[src/rtl/gost_cipher_engine_if.sv]
// Host-side request/response bundle for the Magma block engine.
// slave is the engine side, master the host side.
interface gost_cipher_engine_if;
  logic         start;
  logic         enc_dec;
  logic [1:0]   mode_i;
  logic         init_i;
  logic [63:0]  iv_i;
  logic [255:0] key_i;
  logic [63:0]  data_i;
  logic [63:0]  data_o;
  logic         busy;
  logic         ready_o;
  logic         err_o;

  modport slave (
    input  start, enc_dec, mode_i, init_i,
    input  iv_i, key_i, data_i,
    output data_o, busy, ready_o, err_o
  );

  modport master (
    output start, enc_dec, mode_i, init_i,
    output iv_i, key_i, data_i,
    input  data_o, busy, ready_o, err_o
  );
endinterface

[src/rtl/gost_cipher_engine.sv]
// Magma (GOST 28147-89 / R 34.12-2015) block engine, ECB/CBC/CTR.
// RPC rounds per clock; one extra cycle applies the chaining wrap.
module gost_cipher_engine #(
  parameter int RPC = 1
) (
  input logic clock,
  input logic reset,
  gost_cipher_engine_if.slave bus
);

  typedef enum logic [1:0] {
    IDLE, RUN, FIN
  } state_t;

  localparam logic [1:0] ECB = 2'b00;
  localparam logic [1:0] CBC = 2'b01;
  localparam logic [1:0] CTR = 2'b10;

  // Row i holds pi_i with entry x at bits [4x+3:4x].
  localparam logic [63:0] SBOX [8] = '{
    64'h1F307D8E9B5A264C,
    64'hF0DB74E1C5A93286,
    64'h069C471EDAF2853B,
    64'hB9E35A076F4D128C,
    64'hC24BE390D618A5F7,
    64'h0E34187BAC296FD5,
    64'h73AD0B4FC19652E8,
    64'h2BC96AF43850DE71
  };

  state_t state_q, state_d;

  logic [255:0] key_q;
  logic [63:0]  data_q;
  logic [63:0]  blk_q;
  logic [63:0]  blk_d;
  logic [63:0]  chain_q;
  logic [63:0]  chain_d;
  logic [63:0]  out_d;
  logic [63:0]  c_use;
  logic [63:0]  core_in;
  logic         enc_q;
  logic [1:0]   mode_q;
  logic [5:0]   rnd_q;
  logic [5:0]   rnd_nx;
  logic         last;
  logic         illegal;
  logic         accept;
  logic [31:0]  a1, a0, t;
  logic [4:0]   r;

  function automatic logic [31:0] g(
    input logic [31:0] k,
    input logic [31:0] a
  );
    logic [31:0] s, p;
    s = a + k;
    p = '0;
    for (int i = 0; i < 8; i++)
      p[4*i +: 4] = SBOX[i][{s[4*i +: 4], 2'b00} +: 4];
    return {p[20:0], p[31:21]};
  endfunction

  function automatic logic [31:0] subkey(
    input logic [255:0] k,
    input logic [4:0]   rr,
    input logic         enc
  );
    logic [2:0] j, jn;
    logic       fwd;
    fwd = enc ? (rr < 5'd24) : (rr < 5'd8);
    j   = fwd ? rr[2:0] : ~rr[2:0];
    jn  = ~j;
    return k[{jn, 5'b0} +: 32];
  endfunction

  assign illegal = bus.mode_i == 2'b11;
  assign accept  = state_q == IDLE && bus.start && !illegal;
  assign c_use   = bus.init_i ? bus.iv_i : chain_q;
  assign rnd_nx  = rnd_q + 6'(RPC);
  assign last    = rnd_nx == 6'd32;
  assign bus.busy = state_q != IDLE;

  always_comb begin
    core_in = bus.data_i;
    unique case (1'b1)
      bus.mode_i == CBC && bus.enc_dec:
        core_in = bus.data_i ^ c_use;
      bus.mode_i == CTR:
        core_in = c_use;
      default: ;
    endcase
  end

  // Rounds rnd_q .. rnd_q+RPC-1; round 31 skips the swap.
  always_comb begin
    a1 = blk_q[63:32];
    a0 = blk_q[31:0];
    t  = '0;
    r  = '0;
    for (int i = 0; i < RPC; i++) begin
      r = rnd_q[4:0] + 5'(i);
      t = g(subkey(key_q, r, enc_q), a0) ^ a1;
      if (r == 5'd31) begin
        a1 = t;
      end else begin
        a1 = a0;
        a0 = t;
      end
    end
    blk_d = {a1, a0};
  end

  always_comb begin
    out_d   = blk_q;
    chain_d = chain_q;
    unique case (1'b1)
      mode_q == CBC && enc_q:
        chain_d = blk_q;
      mode_q == CBC && !enc_q: begin
        out_d   = blk_q ^ chain_q;
        chain_d = data_q;
      end
      mode_q == CTR: begin
        out_d   = blk_q ^ data_q;
        chain_d = chain_q + 64'd1;
      end
      default: ;
    endcase
  end

  always_comb begin
    state_d = state_q;
    unique case (state_q)
      IDLE:    if (accept) state_d = RUN;
      RUN:     if (last) state_d = FIN;
      FIN:     state_d = IDLE;
      default: state_d = IDLE;
    endcase
  end

  always_ff @(posedge clock or negedge reset) begin
    if (!reset) begin
      state_q     <= IDLE;
      key_q       <= '0;
      data_q      <= '0;
      blk_q       <= '0;
      chain_q     <= '0;
      enc_q       <= 1'b0;
      mode_q      <= ECB;
      rnd_q       <= '0;
      bus.data_o  <= '0;
      bus.ready_o <= 1'b0;
      bus.err_o   <= 1'b0;
    end else begin
      state_q   <= state_d;
      bus.err_o <= state_q == IDLE
                   && bus.start && illegal;
      if (accept) begin
        key_q       <= bus.key_i;
        data_q      <= bus.data_i;
        enc_q       <= bus.enc_dec
                       || bus.mode_i == CTR;
        mode_q      <= bus.mode_i;
        blk_q       <= core_in;
        rnd_q       <= '0;
        bus.ready_o <= 1'b0;
        if (bus.init_i) chain_q <= bus.iv_i;
      end else if (state_q == RUN) begin
        blk_q <= blk_d;
        rnd_q <= last ? 6'd0 : rnd_nx;
      end else if (state_q == FIN) begin
        bus.data_o  <= out_d;
        chain_q     <= chain_d;
        bus.ready_o <= 1'b1;
      end
    end
  end

endmodule

[src/flat_wrapper.sv]
// flat-port wrapper written by rule: the top's interface ports become plain ports
module gost_cipher_engine_flat 
#(
  parameter int RPC = 1
)
  (clock, reset, bus_start, bus_enc_dec, bus_mode_i, bus_init_i, bus_iv_i, bus_key_i, bus_data_i, bus_data_o, bus_busy, bus_ready_o, bus_err_o);
  gost_cipher_engine_if bus_i ();
  input logic clock;
  input logic reset;
  input wire logic [$bits(bus_i.start)-1:0] bus_start;
  input wire logic [$bits(bus_i.enc_dec)-1:0] bus_enc_dec;
  input wire logic [$bits(bus_i.mode_i)-1:0] bus_mode_i;
  input wire logic [$bits(bus_i.init_i)-1:0] bus_init_i;
  input wire logic [$bits(bus_i.iv_i)-1:0] bus_iv_i;
  input wire logic [$bits(bus_i.key_i)-1:0] bus_key_i;
  input wire logic [$bits(bus_i.data_i)-1:0] bus_data_i;
  output wire logic [$bits(bus_i.data_o)-1:0] bus_data_o;
  output wire logic [$bits(bus_i.busy)-1:0] bus_busy;
  output wire logic [$bits(bus_i.ready_o)-1:0] bus_ready_o;
  output wire logic [$bits(bus_i.err_o)-1:0] bus_err_o;
  assign bus_i.start = bus_start;
  assign bus_i.enc_dec = bus_enc_dec;
  assign bus_i.mode_i = bus_mode_i;
  assign bus_i.init_i = bus_init_i;
  assign bus_i.iv_i = bus_iv_i;
  assign bus_i.key_i = bus_key_i;
  assign bus_i.data_i = bus_data_i;
  assign bus_data_o = bus_i.data_o;
  assign bus_busy = bus_i.busy;
  assign bus_ready_o = bus_i.ready_o;
  assign bus_err_o = bus_i.err_o;
  gost_cipher_engine #(.RPC(RPC)) u_core (.clock(clock), .reset(reset), .bus(bus_i));
endmodule
[config.mk]
export PLATFORM = asap7
export DESIGN_NAME = gost_cipher_engine_flat
export DESIGN_NICKNAME = d
export VERILOG_FILES = /design/src/rtl/gost_cipher_engine_if.sv /design/src/rtl/gost_cipher_engine.sv /design/src/flat_wrapper.sv
export SDC_FILE = /design/constraint.sdc
export NUM_CORES = 2
export LEC_CHECK = 0
export CAP_MARGIN = 20
export CELL_PAD_IN_SITES_DETAIL_PLACEMENT = 2
export CELL_PAD_IN_SITES_GLOBAL_PLACEMENT = 2
export CORE_MARGIN = 0.75
export CORE_UTILIZATION = 47
export CORNER = WC
export CTS_BUF_LIST = BUFx4_ASAP7_75t_R
export DETAILED_ROUTE_END_ITERATION = 7
export DONT_BUFFER_PORTS = 1
export GPL_TIMING_DRIVEN = 0
export PLACE_DENSITY = 0.87
export RECOVER_POWER = 100
export SYNTH_ARGS = -nofsm -noshare
export SYNTH_HDL_FRONTEND = slang
export SYNTH_SLANG_ARGS = --single-unit
[constraint.sdc]
# times in ps, capacitances in fF
create_clock -name clock -period 3060 [get_ports clock]
set_input_delay 306 -clock clock [delete_from_list [all_inputs] [get_ports clock]]
set_output_delay 306 -clock clock [all_outputs]
set_load 2 [all_outputs]
# Word level (Yosys, flattened, before mapping)
# Cells that the tools add are included.
[word_totals] register_bits=525 inputBits=391
[classes] add_sub_neg=3 magnitude_cmp=2 n_eq_ne=13 n_shift=9 n_mux=22 bitwise=8 n_reduce_logical=19
[op_table] cell="indexed part select 64 x 7 -> 4 bit, first input constant" count=8
[op_table] cell="two-way mux 64 bit" count=6
[op_table] cell="case mux 64 bit (2 select lines)" count=2
[op_table] cell="indexed part select 256 x 9 -> 32 bit" count=1
[op_table] cell="case mux 64 bit (3 select lines)" count=1
[op_table] cell="XOR 64 bit" count=3
[op_table] cell="adder 64 x 1 -> 64 bit, second input constant" count=1
[op_table] cell="two-way mux 32 bit" count=2
[op_table] cell="adder 32 bit" count=1
[op_table] cell="XOR 32 bit" count=1
[op_table] cell="two-way mux 6 bit" count=3
[op_table] cell="== test 2 bit, second input constant" count=4
[op_table] cell="inequality test 2 x 1 -> 1 bit, second input constant" count=4
[op_table] cell="adder 6 x 1 -> 6 bit, second input constant" count=1
[op_table] cell="== test 2 x 1 -> 1 bit, second input constant" count=3
[op_table] cell="== test 6 bit, second input constant" count=1
[op_table] cell="logical AND 1 bit" count=6
[op_table] cell="inverter 3 bit" count=2
[op_table] cell="AND reduction 2 bit" count=3
[op_table] cell="AND reduction 3 bit" count=2
[op_table] cell="nonzero test 2 bit" count=3
[op_table] cell="== test 5 bit, second input constant" count=1
[op_table] cell="< comparator 5 x 4 -> 1 bit, second input constant" count=1
[op_table] cell="< comparator 5 bit, second input constant" count=1
[op_table] cell="9 further kinds" count=15

# Logic depth before layout (Yosys ltp)
[depth] word_depth=11 depth_mapped=22

# Least setup slack after synthesis
# No wires, ideal clock.
[synth_timing] path_type="flip-flop to flip-flop" start="reg u_core.chain_q[3]" end="reg u_core.chain_q[62]" setup_ps=33.3 arrival_time_ps=1189.6 slack_ps=1837.1 stages_incl_launch_ff=19 n_path_buf=3 synth_period_minus_slack_ps=1222.9 cell_sequence="DFFASRHQNx1 OR5x1 OR4x1 OR5x1 OR4x1 OR2x2 OR4x1 BUFx2 OR3x1 BUFx2 OR4x1 OR4x1 OR3x1 OR3x1 OR5x1 OR3x1 NAND2x1 AO32x1 BUFx2"
[synth_via] elab_chain_len=5
[synth_rtl] element="start, declared" line="gost_cipher_engine.sv:37" text="logic [63:0] chain_q;"
[synth_rtl] element="start signal, assigned" line="gost_cipher_engine.sv:168" text="if (bus.init_i) chain_q <= bus.iv_i;"
[synth_rtl] element="start signal, assigned" line="gost_cipher_engine.sv:174" text="chain_q <= chain_d;"
[synth_rtl] element="adder 64 x 1 -> 64 bit" line="gost_cipher_engine.sv:126" text="chain_d = chain_q + 64'd1;"
[synth_rtl] element="case mux 64 bit (3 select lines)" line="gost_cipher_engine.sv:117" text="unique case (1'b1)"
[synth_rtl] element="two-way mux 64 bit" line="gost_cipher_engine.sv:172" text="end else if (state_q == FIN) begin"
[synth_rtl] element="two-way mux 64 bit" line="gost_cipher_engine.sv:169" text="end else if (state_q == RUN) begin"
[synth_rtl] element="two-way mux 64 bit" line="gost_cipher_engine.sv:159" text="if (accept) begin"
# Every way passes these cells. The select of a mux whose other input is x is not followed.
# A chain may end at the register's enable or synchronous reset.

# Final worst setup path
# Same ends and word-level chain as after synthesis.

==> summary.md <==
| Metric | Value |
|---|---|
| Grt M3 use | 0.453 |
| M2 Resource Use GR | 0.396 |
| Synthesized cell area | 569 µm² |
| Final core occ | 0.514 |
| Hold Crit Depth | 1 |
| WL M2 | 6770 µm |
| Synth top area cells | DFFASRHQNx1, AO21x1, XNOR2x2 |
| Async set-reset flop share out of synthesis | 1.00 |
| Cells along the critical path | OR5x1 > OR4x1 > OR5x1 > OR4x1 > OR2x2 > OR4x1 > BUFx2 > OR3x1 > BUFx2 > OR4x1 > OR4x1 > OR3x1 > OR3x1 > OR5x1 > OR3x1 > NAND2x1 > AO32x1 > BUFx2 |
| Setup bufs post-CTS | 0 |
| DRC viols | 0 |
| Status | complete, but fails checks |
| Failing checks | capacitance limit, slew limit |
| Nets | 5266 |
| Worst hold path type | reg2reg |
| Reg2Reg Launch Point | u_core.chain_q[3]$_DFFE_PN0P_ |
| ANT nets after route | 0 |
| CTS Hold Bufs | 0 |
| Most used routing layer | M3 |
| Final hold vios | 0 |
| Core area | 1200 µm² |
| CP max stage delay | 129 ps |
| Post-synthesis sequential area ratio | 0.350 |
| Fin. max-slew vios | 415 |
| Vias | 50000 |
| Number of port buffers | 0 |
| Area Overhead vs Synth | 8.56% |
| Slowest-stage cell, CP | DFFASRHQNx1 |
| Arr. time, crit path | 1580 ps |
| Routed length per instance | 4.71 µm |
| Clock tree from TritonCTS | done |
| CP Max Fanout | 8 |
| Die X | 36.3 µm |
| Hold path startpoint | u_core.rnd_q[5]$_DFFE_PN0P_ |
| Top cell type's share of synthesized area | 0.350 |
| # rows | 128 |
| Fin crit share | 0.464 |
| Final Setup Violations | 0 |
| Max_cap viols | 2 |
| WL M3 | 12000 µm |
| Yosys warning count | 1 |
| Avg Cell Area, Syn | 0.134 µm² |
| Hold Path Sink | u_core.rnd_q[5]$_DFFE_PN0P_ |
| GR Layer Usage M4 | 0.0843 |
| Clock Tree Root | BUFx4 |
| Synth unique cells | 40 |
| Ratio of cells with drive above 1 in the final layout | 0.337 |
| Final WS setup | 1641 ps |
| Clock Sinks | 525 |
| Max-slew headroom | -1.70 |
| Clk slew on worst S/H paths | 27 ps |
| Total gr overflow | 0 |
| Hold slack final | 86.3 ps |
| Worst Max-Slew Pin Slew | 865 ps |
| Global-route wire length before repair | 32700 µm |
| Cell depth of the worst flop-to-flop path | 18 |
| Die ar. | 1320 µm² |
| Resized cells post-CTS | 0 |
| Crit path capture type | flop |
| Routed M4 length | 3340 µm |
| Minimum clock period | 1419 ps |
| Vias in the first global route | 44100 |
| Fillers | 8160 |
| First-pass iteration count of the detailed router | 8 |
| Iteration-0 DRC Markers | 1482 |
| Clock Latency Late Sink | 193 ps |
| TritonCTS Buffers | 98 |
| WS Path Type | reg2reg |
| DR vias/cell | 9.50 |
| Detail Placement HPWL | 19600 µm |
| Largest net degree at the start of global routing | 122 |
| Initial core utilization | 0.473 |
| FMAX | 705 MHz |
| Die Y | 36.3 µm |
| Global-route usage over all layers | 0.218 |
| WP data required | 3222 ps |
| Worst R2R End | u_core.chain_q[62]$_DFFE_PN0P_ |
| Gpl congestion | 0.705 |
| Reg2reg setup slack | 1641 ps |
| N_diodes | 0 |
| # IOs | 458 |
| Worst-case clock buffer depth | 3 |
| Setup Skew | 19.9 ps |
| RSZ-0062 raised after global routing | no |
| Top FF cell, synth | DFFASRHQNx1 |
| Number of H-tree levels | 3 |
| Critical path's most frequent cell | OR4x1 |
| Cells after synthesis | 4245 |
| Yosys reg bits | 525 |
| Setup TNS | 0 ps |
| Startpoint Class | flop |
| Routed WL | 24700 µm |
| Dpl ws | 1683 ps |
| Largest area contributor in the netlist | DFFASRHQNx1 |
==> synthesized netlist by cell type (3+ instances only) <==
cell and number:
OA22x2 44, AO32x1 44, NOR3x1 13, OR4x1 53, BUFx3 3, AO21x1 620, OR3x1 168, AND4x1 30
AO31x2 10, AO211x2 17, AO22x1 32, AND2x2 247, OR5x1 13, AOI211x1 11, INVx1 258, AOI221x1 14
DFFASRHQNx1 525, OA31x2 12, NAND3x1 8, BUFx2 356, XNOR2x2 200, AO221x1 93, AO222x2 17, OA21x2 313
AND5x1 7, OA211x2 184, AO33x2 5, OR2x2 49, OAI22x1 58, OAI21x1 64, AND3x1 108, AOI22x1 36
MAJx2 17, XOR2x2 22, NAND2x1 176, AOI21x1 91, NOR2x1 324
==> final cells by class <==
cell class | count | area (µm²) | share of cell area
Tie cell | 525 | 23.0 | 0.0372
Clock buffer | 141 | 14.4 | 0.0233
Sequential cell | 525 | 199 | 0.322
Timing Repair Buffer | 5 | 0.365 | 0.000590
Buffer | 359 | 26.2 | 0.0425
Clock inverter | 22 | 1.63 | 0.00264
Multi-Input combinational cell | 3102 | 332 | 0.538
Inverter | 258 | 11.3 | 0.0183
Tap cell | 321 | 9.36 | 0.0152
==> cells by family after synthesis <==
logic type / synth area share
compound gates: 0.327
simple gates: 0.190
buf+inv: 0.0659
flops: 0.350
xor+xnor: 0.0626
fa+ha+maj: 0.00428
other cells: 0.0000769
==> metrics by stage <==
stage                     std cells  instance area (µm²)
after CTS                      5257                  619
after detailed placement       5094                  603
after global placement         5090                  601
after global routing           5258                  618
after floorplan                4769                  592
final                          5258                  618
==> metal layers <==
| layer | vias to the layer above | share of wire |
|---|---|---|
| M1 | 15900 | - |
| M4 | 1078 | 0.14 |
| M5 | 38 | 0.10 |
| M6 | 10 | 0.0013 |
| M7 | - | 0.0019 |
| M3 | 4813 | 0.48 |
| M2 | 28100 | 0.27 |
==> worst max-delay path by stage <==
stage | from | end | slack (ps) | cells after the start
after global routing | u_core.chain_q[3]$_DFFE_PN0P_ | u_core.chain_q[62]$_DFFE_PN0P_ | 1641 | 18
after CTS | u_core.chain_q[3]$_DFFE_PN0P_ | u_core.chain_q[62]$_DFFE_PN0P_ | 1673 | 18
after global placement | u_core.chain_q[3]$_DFFE_PN0P_ | u_core.chain_q[62]$_DFFE_PN0P_ | 1693 | 18
after detailed placement | u_core.chain_q[3]$_DFFE_PN0P_ | u_core.chain_q[62]$_DFFE_PN0P_ | 1683 | 18
after floorplan | u_core.chain_q[3]$_DFFE_PN0P_ | u_core.chain_q[62]$_DFFE_PN0P_ | 1837 | 18
final | u_core.chain_q[3]$_DFFE_PN0P_ | u_core.chain_q[62]$_DFFE_PN0P_ | 1641 | 18
==> critical path, delay by kind of cell, from the launching register on <==
| family | cells | cell delay, ps |
|---|---|---|
| simple gates | 14 | 1078 |
| buf+inv | 3 | 128 |
| flops | 1 | 129 |
| compound gates | 1 | 37 |
==> sequential cells by signal, indices dropped and copies added (netlist names) <==
| signal | count |
|---|---|
| u_core.key_q | 256 |
| u_core.blk_q | 64 |
| u_core.bus.data_o | 64 |
| u_core.chain_q | 64 |
| u_core.data_q | 64 |
| u_core.rnd_q | 6 |
| u_core.mode_q | 2 |
| u_core.state_q | 2 |
| u_core.bus.err_o | 1 |
| u_core.bus.ready_o | 1 |
| u_core.enc_q | 1 |
==> cells in the final DEF (no fill, tap or decap), types with 12 or more instances in the layout <==
cell type and instances:
NAND2x1 176, OR2x2 49, OR4x1 53, AOI21x1 91, AO221x1 93, OR5x1 13
OR3x1 168, AOI221x1 14, AND3x1 108, AND4x1 30, AOI22x1 36, XOR2x2 22
AND2x2 247, AO222x2 17, OA21x2 313, BUFx2 361, AO211x2 17, OAI21x1 64
OA211x2 184, INVx2 18, AO21x1 620, BUFx4 141, INVx1 258, OA31x2 12
AO32x1 44, OAI22x1 58, XNOR2x2 200, TIEHIx1 525, DFFASRHQNx1 525, NOR3x1 13
MAJx2 17, AO22x1 32, OA22x2 44, NOR2x1 324
Power is left out: the tool's default activity adds up to more than one toggle a clock period on the data nets, which glitch-free logic cannot reach.
